<file path="config.mk">
export PLATFORM = asap7
export DESIGN_NAME = cpu_clock_sequencer
export DESIGN_NICKNAME = d
export VERILOG_FILES = /design/src/rtl/cpu_clock_pkg.sv /design/src/rtl/clk_delay_line.sv /design/src/rtl/cpu_clock_sequencer.sv
export SDC_FILE = /design/constraint.sdc
export NUM_CORES = 1
export LEC_CHECK = 0
export BUFFER_PORTS_ARGS = -buffer_cell BUFx2_ASAP7_75t_R
export CAP_MARGIN = 10
export CORE_MARGIN = 1
export CORE_UTILIZATION = 56
export CORNER = BC
export DETAILED_ROUTE_END_ITERATION = 8
export PLACE_DENSITY_LB_ADDON = 0.3
export SETUP_SLACK_MARGIN = 2.0
export SLEW_MARGIN = 15
export SYNTH_ARGS = -nofsm -noshare
export SYNTH_HDL_FRONTEND = slang
export SYNTH_SLANG_ARGS = --single-unit
</file>
<file path="constraint.sdc">
# times in ps, capacitances in fF
create_clock -name i_CLK -period 195 [get_ports i_CLK]
set_clock_uncertainty 5 [all_clocks]
set_input_delay 9.75 -clock i_CLK [delete_from_list [all_inputs] [get_ports i_CLK]]
set_output_delay 9.75 -clock i_CLK [all_outputs]
set_load 0.5 [all_outputs]
</file>
<file path="src/rtl/cpu_clock_pkg.sv">
// Shared types and default constants for the CPU clock sequencer.
//   state_e      : sequencer state (IDLE, RUN, STEP)
//   DEF_DIV_HALF : default HF cycles per half slow period
//   DEF_DELAY    : default HF-cycle lag of the delayed slow clock
package cpu_clock_pkg;

  localparam int unsigned DEF_DIV_HALF = 4;
  localparam int unsigned DEF_DELAY    = 2;

  typedef enum logic [1:0] {
    IDLE = 2'd0,
    RUN  = 2'd1,
    STEP = 2'd2
  } state_e;

endpackage

</file>
<file path="src/rtl/clk_delay_line.sv">
// DELAY-deep shift register producing a delayed copy of its input.
//   clk_i     : HF clock
//   rst_ni    : synchronous active-low clear
//   d_i       : bit shifted in every cycle
//   dly_o     : d_i delayed DELAY cycles (d_i itself when DELAY = 0)
//   any_nxt_o : any bit of the line will be set after the coming edge
module clk_delay_line #(
  parameter int unsigned DELAY = 2
) (
  input  logic clk_i,
  input  logic rst_ni,
  input  logic d_i,
  output logic dly_o,
  output logic any_nxt_o
);

  if (DELAY == 0) begin : g_bypass
    assign dly_o     = d_i;
    assign any_nxt_o = 1'b0;
  end else begin : g_line
    logic [DELAY-1:0] sr_q;
    logic [DELAY-1:0] sr_d;

    // Shift towards the MSB; truncation drops the bit leaving the line.
    always_comb begin
      sr_d = '0;
      if (rst_ni) sr_d = DELAY'({sr_q, d_i});
    end

    always_ff @(posedge clk_i) begin
      sr_q <= sr_d;
    end

    assign dly_o     = sr_q[DELAY-1];
    assign any_nxt_o = |sr_d;
  end

endmodule

</file>
<file path="src/rtl/cpu_clock_sequencer.sv">
// Slow CPU clock generator with run / halt / single-step sequencing.
//   i_CLK       : HF clock;  i_RST_N : synchronous active-low reset
//   i_RUN       : free-run request (level)
//   i_STEP      : one-period request (pulse, ignored unless idle)
//   o_CLK       : slow clock, high for the first DIV_HALF cycles of a period
//   o_CLK_DLY   : o_CLK delayed by DELAY HF cycles
//   o_RISE      : first cycle of each high phase
//   o_FALL      : first cycle of each low phase
//   o_BUSY      : sequencer active or delayed clock still draining
//   o_CYCLE_CNT : wrapping count of periods started
module cpu_clock_sequencer
  import cpu_clock_pkg::*;
#(
  parameter int unsigned DIV_HALF = DEF_DIV_HALF,
  parameter int unsigned DELAY    = DEF_DELAY,
  parameter int unsigned CNT_W    = 16
) (
  input  logic             i_CLK,
  input  logic             i_RST_N,
  input  logic             i_RUN,
  input  logic             i_STEP,
  output logic             o_CLK,
  output logic             o_CLK_DLY,
  output logic             o_RISE,
  output logic             o_FALL,
  output logic             o_BUSY,
  output logic [CNT_W-1:0] o_CYCLE_CNT
);

  localparam int unsigned PERIOD = 2 * DIV_HALF;
  localparam int unsigned CW     = $clog2(PERIOD);
  localparam logic [CW-1:0] LAST = CW'(PERIOD - 1);
  localparam logic [CW-1:0] HALF = CW'(DIV_HALF);

  state_e           state_q, state_d;
  logic [CW-1:0]    cnt_q, cnt_d;
  logic [CNT_W-1:0] cyc_q, cyc_d;
  logic             clk_q, clk_d;
  logic             rise_q, rise_d;
  logic             fall_q, fall_d;
  logic             busy_q, busy_d;
  logic             start;
  logic             dly_any_nxt;

  // Next-state: periods start from IDLE or at a wrap with i_RUN held.
  always_comb begin
    state_d = state_q;
    start   = 1'b0;
    unique case (state_q)
      IDLE: begin
        if (i_RUN) begin
          state_d = RUN;
          start   = 1'b1;
        end else if (i_STEP) begin
          state_d = STEP;
          start   = 1'b1;
        end
      end
      default: begin
        if (cnt_q == LAST) begin
          if (i_RUN) begin
            state_d = RUN;
            start   = 1'b1;
          end else begin
            state_d = IDLE;
          end
        end
      end
    endcase

    cnt_d  = (state_q != IDLE && cnt_q != LAST) ? cnt_q + CW'(1) : '0;
    cyc_d  = start ? cyc_q + CNT_W'(1) : cyc_q;
    clk_d  = (state_d != IDLE) && (cnt_d < HALF);
    rise_d = clk_d & ~clk_q;
    fall_d = ~clk_d & clk_q;
    busy_d = (state_d != IDLE) | dly_any_nxt;
  end

  always_ff @(posedge i_CLK) begin
    if (!i_RST_N) begin
      state_q <= IDLE;
      cnt_q   <= '0;
      cyc_q   <= '0;
      clk_q   <= 1'b0;
      rise_q  <= 1'b0;
      fall_q  <= 1'b0;
      busy_q  <= 1'b0;
    end else begin
      state_q <= state_d;
      cnt_q   <= cnt_d;
      cyc_q   <= cyc_d;
      clk_q   <= clk_d;
      rise_q  <= rise_d;
      fall_q  <= fall_d;
      busy_q  <= busy_d;
    end
  end

  // Fed by the registered slow clock so the lag is exact in HF cycles.
  clk_delay_line #(
    .DELAY (DELAY)
  ) u_dly (
    .clk_i     (i_CLK),
    .rst_ni    (i_RST_N),
    .d_i       (clk_q),
    .dly_o     (o_CLK_DLY),
    .any_nxt_o (dly_any_nxt)
  );

  assign o_CLK       = clk_q;
  assign o_RISE      = rise_q;
  assign o_FALL      = fall_q;
  assign o_BUSY      = busy_q;
  assign o_CYCLE_CNT = cyc_q;

endmodule

</file>
# Word level (Yosys, flattened, before mapping)
# Index checks and enable logic that the tools add are counted.
[totals]
reg_bits = 27
input_bits = 4
output_inout_bits = 21
elab_cells = 36
[classes]
add_sub_neg = 2
n_lt_le_gt_ge = 1
eq_ne = 2
muxes = 12
n_bitwise = 5
reduce_logical = 6
[ops]
columns = ["cell", "count"]
rows = [
  ["16-bit by 1-bit adder with 16-bit output, second input constant", 1],
  ["2-bit two-way mux", 5],
  ["1-bit two-way mux", 6],
  ["2-bit nonzero test", 2],
  ["3-bit by 1-bit adder with 3-bit output, second input constant", 1],
  ["3-bit equality test, second input constant", 1],
  ["3-bit less-than comparator, second input constant", 1],
  ["3-bit two-way mux", 1],
  ["3-bit != test, second input constant", 1],
  ["1-bit bitwise AND", 2],
  ["1-bit logical AND", 2],
  ["2-bit zero test", 1],
  ["1-bit NOT", 2],
  ["2-bit OR reduction", 1],
  ["1-bit bitwise OR", 1],
]

# Depth between registers and ports, before layout
[depth]
word_depth = 7
depth_mapped = 6
depth_no_buf = 4

# Hierarchy
# Synthesis repeated with hierarchy kept, for this count alone.
[unflattened]
cells_unflattened = 147
hier_area_um2 = 18.939
[by_module_without_submodules]
columns = ["mod", "instances", "cells_per_inst", "area_per_inst_um2", "seq_area_each_um2"]
rows = [
  ["cpu_clock_sequencer", 1, 140, 17.977, 7.290],
  ["clk_delay_line", 1, 7, 0.962, 0.583],
]

# Worst setup path before layout
# No wires, ideal clock.
[synth_timing]
kind = "flip-flop to flip-flop"
startpoint = "register cnt_q[0]"
endpoint = "register cyc_q[4] (netlist: o_CYCLE_CNT[4])"
setup_time_ps = 15.0
t_arrival_ps = 149.0
required_time_ps = 175.0
path_slack_ps = 26.0
path_stages_with_launch = 6
path_buffers = 1
cell_sequence = "DFFHQNx1 -> NOR3x2 -> AOI21x1 -> BUFx6f -> OA21x2 -> OA21x2"
[synth_via]
elab_chain_cells = 3
[synth_lines]
columns = ["item", "line", "rtl"]
rows = [
  ["start: declaration", "cpu_clock_sequencer.sv:36", "logic [CW-1:0] cnt_q, cnt_d;"],
  ["start signal: assignment", "cpu_clock_sequencer.sv:90", "cnt_q <= cnt_d;"],
  ["3-bit equality test", "cpu_clock_sequencer.sv:60", "if (cnt_q == LAST) begin"],
  ["1-bit two-way mux", "cpu_clock_sequencer.sv:60", ""],
  ["1-bit two-way mux", "cpu_clock_sequencer.sv:49", "unique case (state_q)"],
  ["end signal: assignment", "cpu_clock_sequencer.sv:91", "cyc_q <= cyc_d;"],
  ["end: declaration", "cpu_clock_sequencer.sv:37", "logic [CNT_W-1:0] cyc_q, cyc_d;"],
]
# Every way passes these cells.
# A chain may end at the register's enable or synchronous reset.

# Final worst setup path
[layout_timing]
startpoint = "register cyc_q[2] (netlist: o_CYCLE_CNT[2])"
endpoint = "register cyc_q[13] (netlist: o_CYCLE_CNT[13])"
[layout_via]
elab_chain_cells = 1
[layout_lines]
columns = ["item", "line", "rtl"]
rows = [
  ["16-bit by 1-bit adder with 16-bit output", "cpu_clock_sequencer.sv:72", "cyc_d = start ? cyc_q + CNT_W'(1) : cyc_q;"],
]
# Every way passes these cells.

==> results.yml <==
critical_path:
  crit_fanout: 10
  crit_cells: 4
  arrival_ps: 213
  path_common_cell: "OR3x1"
  critPathTopFamily: "simple AND/OR/NAND/NOR gates"
  reg2reg_depth: 4
  crit_path_start: "o_CYCLE_CNT[2]"
  critPathKind: "register to register"
  r2r_end: "o_CYCLE_CNT[13]"
  end_kind: "register"
  critical_path.max_stage_delay_ps: 49
  cp_num_buf_inv: 0
  worst_path_max_delay_cell: "DFFHQNx1"
  endpoint: "o_CYCLE_CNT[13]"
  reg2reg_slack_ps: 15
  r2r_start: "o_CYCLE_CNT[2]"
  crit_chain: "OR3x1 -> OR3x1 -> OR4x1 -> AO21x2"
  startpoint_type: "register"
  required_ps: 228
die:
  dieArea_um2: 61.9
  die_x_um: 7.87
  die_y_um: 7.87
  initial_utilization: 0.583
  boundaryPins: 25
  core_area_um2: 33.1
  rows: 21
logic_synthesis:
  synth_top_area_cell: "DFFHQNx1"
  syn_inst: 154
  syn_area_um2: 19.3
  synth_fp_nets: 158
  synth_top_area_share: 0.408
  synth_warnings: 1
  syn_area_per_cell_um2: 0.125
  ys_ff_latch: 27
  synthTopCellsByArea: "DFFHQNx1, OR3x1, INVx1"
  ys_types: 27
  ys_seq_area_frac: 0.408
place:
  dp_hpwl_um: 231
  gp_congestion: 0.480
  dp_cells: 213
  port_buffers: 24
route:
  vias: 1358
  m2_length_um: 125
  drt_iter0_markers: 53
  drtPass1Iterations: 2
  drc: 0
  routed_wl_um: 313
  wl_m4_um: 28
  wl_per_cell_um: 1.43
  final_antenna_net_count: 0
  m3WireLength_um: 148
  routed_via_density: 6.20
finish:
  area.growth.synth_to_final_pct: 14.7
  fill_cells: 183
  diodes: 0
  fin_nets: 182
  instances_no_fill: 219
  drive_above_1_share: 0.356
cts:
  root_buffer: "BUFx2"
  cts.sinks: 27
  path_clk_slew_ps: 34
  h-tree-depth: 1
  cts_buffers: 3
  clock_path_buffers: 2
  clock_latency_ps: 38
  cts_tree: "built"
  cts_setup_buffers: 0
timing:
  post-route-period-util: 0.924
  hold_violations: 0
  slew_viol_final: 0
  worst_pin_slew_ps: 81.7
  relSlewSlack: 0.745
  fmax_ghz: 5.55
  finalSetupViolCount: 0
  post-route-min-period_ps: 180
  finalSetupTns_ps: 0
  rsz0062_at_grt: "false"
power_and_ir_drop:
  total_power_mw: 0.404
  powerDensity_nw_per_um2: 18300
  leakage_nw: 13.4
  peakVddDrop_uv: 15700
grt:
  grt_max_degree: 32
  overflow: 0
  grt_pass1_wl_um: 534
  globalRouteTotalUtil: 0.0667
  grt_pass1_vias: 1289
min_path:
  min_path_type: "input pin to register"
outcome:
  status: "complete, no violations"
flow_run:
  drv_cap: 0
-- cell families (layout without fill, tap and decap cells) --
logic type	count (synthesis)	in the layout	synth area share
simple gates	58	58	0.300
buf+inv	35	58	0.104
compound gates	32	32	0.171
flops	27	27	0.408
xor+xnor	2	2	0.0174
-- synthesized netlist by cell type (all sizes together) --
cell	instances
DFFHQN	27
INV	27
OR3	15
AND2	13
AO21	13
BUF	8
AND3	7
OA21	7
AND5	6
OA211	5
NOR2	4
OAI21	4
NOR3	3
OR4	3
AOI21	2
NAND2	2
OR2	2
OR5	2
AND4	1
AO32	1
XNOR2	1
XOR2	1
-- final cells by class --
type | count | area, µm² | area share
Multi-Input combinational cell | 92 | 9.40 | 0.425
Sequential cell | 27 | 7.87 | 0.356
Timing Repair Buffer | 27 | 1.98 | 0.0897
Tap cell | 42 | 1.22 | 0.0554
Inverter | 27 | 1.18 | 0.0534
Clock buffer | 4 | 0.452 | 0.0204
-- sequential cells by signal, indices dropped and copies added, names as in the netlist --
name	flops
cnt_q	3
u_dly.g_line.sr_q	2
o_BUSY	1
state_q	2
o_FALL	1
o_CLK	1
o_CYCLE_CNT	16
o_RISE	1
-- power breakdown --
group | internal (mW) | total, mW | switching, mW
clock | 0.0561 | 0.118 | 0.0624
sequential | 0.218 | 0.225 | 0.00697
combinational | 0.0293 | 0.0602 | 0.0308
-- per-stage QoR --
stage | hold WS (ps) | util | area, µm² | worst slack [ps]
2_1_floorplan | 8.54 | - | 19.3 | 26.0
3_3_place_gp | 35.0 | 0.651 | 21.5 | 19.7
3_5_place_dp | 35.1 | 0.651 | 21.5 | 17.0
4_1_cts | 2.85 | 0.669 | 22.1 | 16.1
5_1_grt | 4.12 | 0.669 | 22.1 | 9.73
6_report | 4.19 | 0.669 | 22.1 | 14.9
-- worst register-to-register path, stage delays in order (launching register included) --
cell	delay, ps
DFFHQNx1	49
OR3x1	46
OR3x1	36
OR4x1	28
AO21x2	18
-- layer usage --
| layer | up-vias | part of all wire | track usage |
|---|---|---|---|
| M5 | 0 | 0.035 | 0.0245 |
| M3 | 76 | 0.47 | 0.130 |
| M7 | - | 0 | 0 |
| M6 | 0 | 0 | 0 |
| M1 | 566 | - | - |
| M4 | 15 | 0.089 | 0.0236 |
| M2 | 701 | 0.40 | 0.150 |
-- worst min path at each step --
stage	from	end	slack (ps)	cells after the start
final	i_RST_N	cnt_q[1]	4	2
after global routing	i_RST_N	cnt_q[1]	4	2
after CTS	i_RST_N	o_CYCLE_CNT[8]	3	3
after detailed placement	o_CLK	o_RISE	35	1
after global placement	o_CLK	o_RISE	35	1
after floorplan	i_RST_N	u_dly.g_line.sr_q[0]	9	1
-- cell usage in the layout (no fill, tap or decap), types with 3 or more instances in the layout --
master	netlist	final
BUFx2	4	29
INVx1	27	27
DFFHQNx1	27	27
OR3x1	15	15
AND2x2	12	12
AO21x1	10	10
AND3x1	7	7
OA21x2	7	7
AND5x1	6	6
OA211x2	5	5
NOR2x1	4	4
OAI21x1	4	4
AO21x2	3	3
OR4x1	3	3
-- timing repair --
action                                 4_1_cts  5_1_grt
endpoints found under the hold margin        4        0
gates resized for setup                      0        0
hold buffers                                 2        0
No activity file was read; power rests on OpenSTA's default activity.
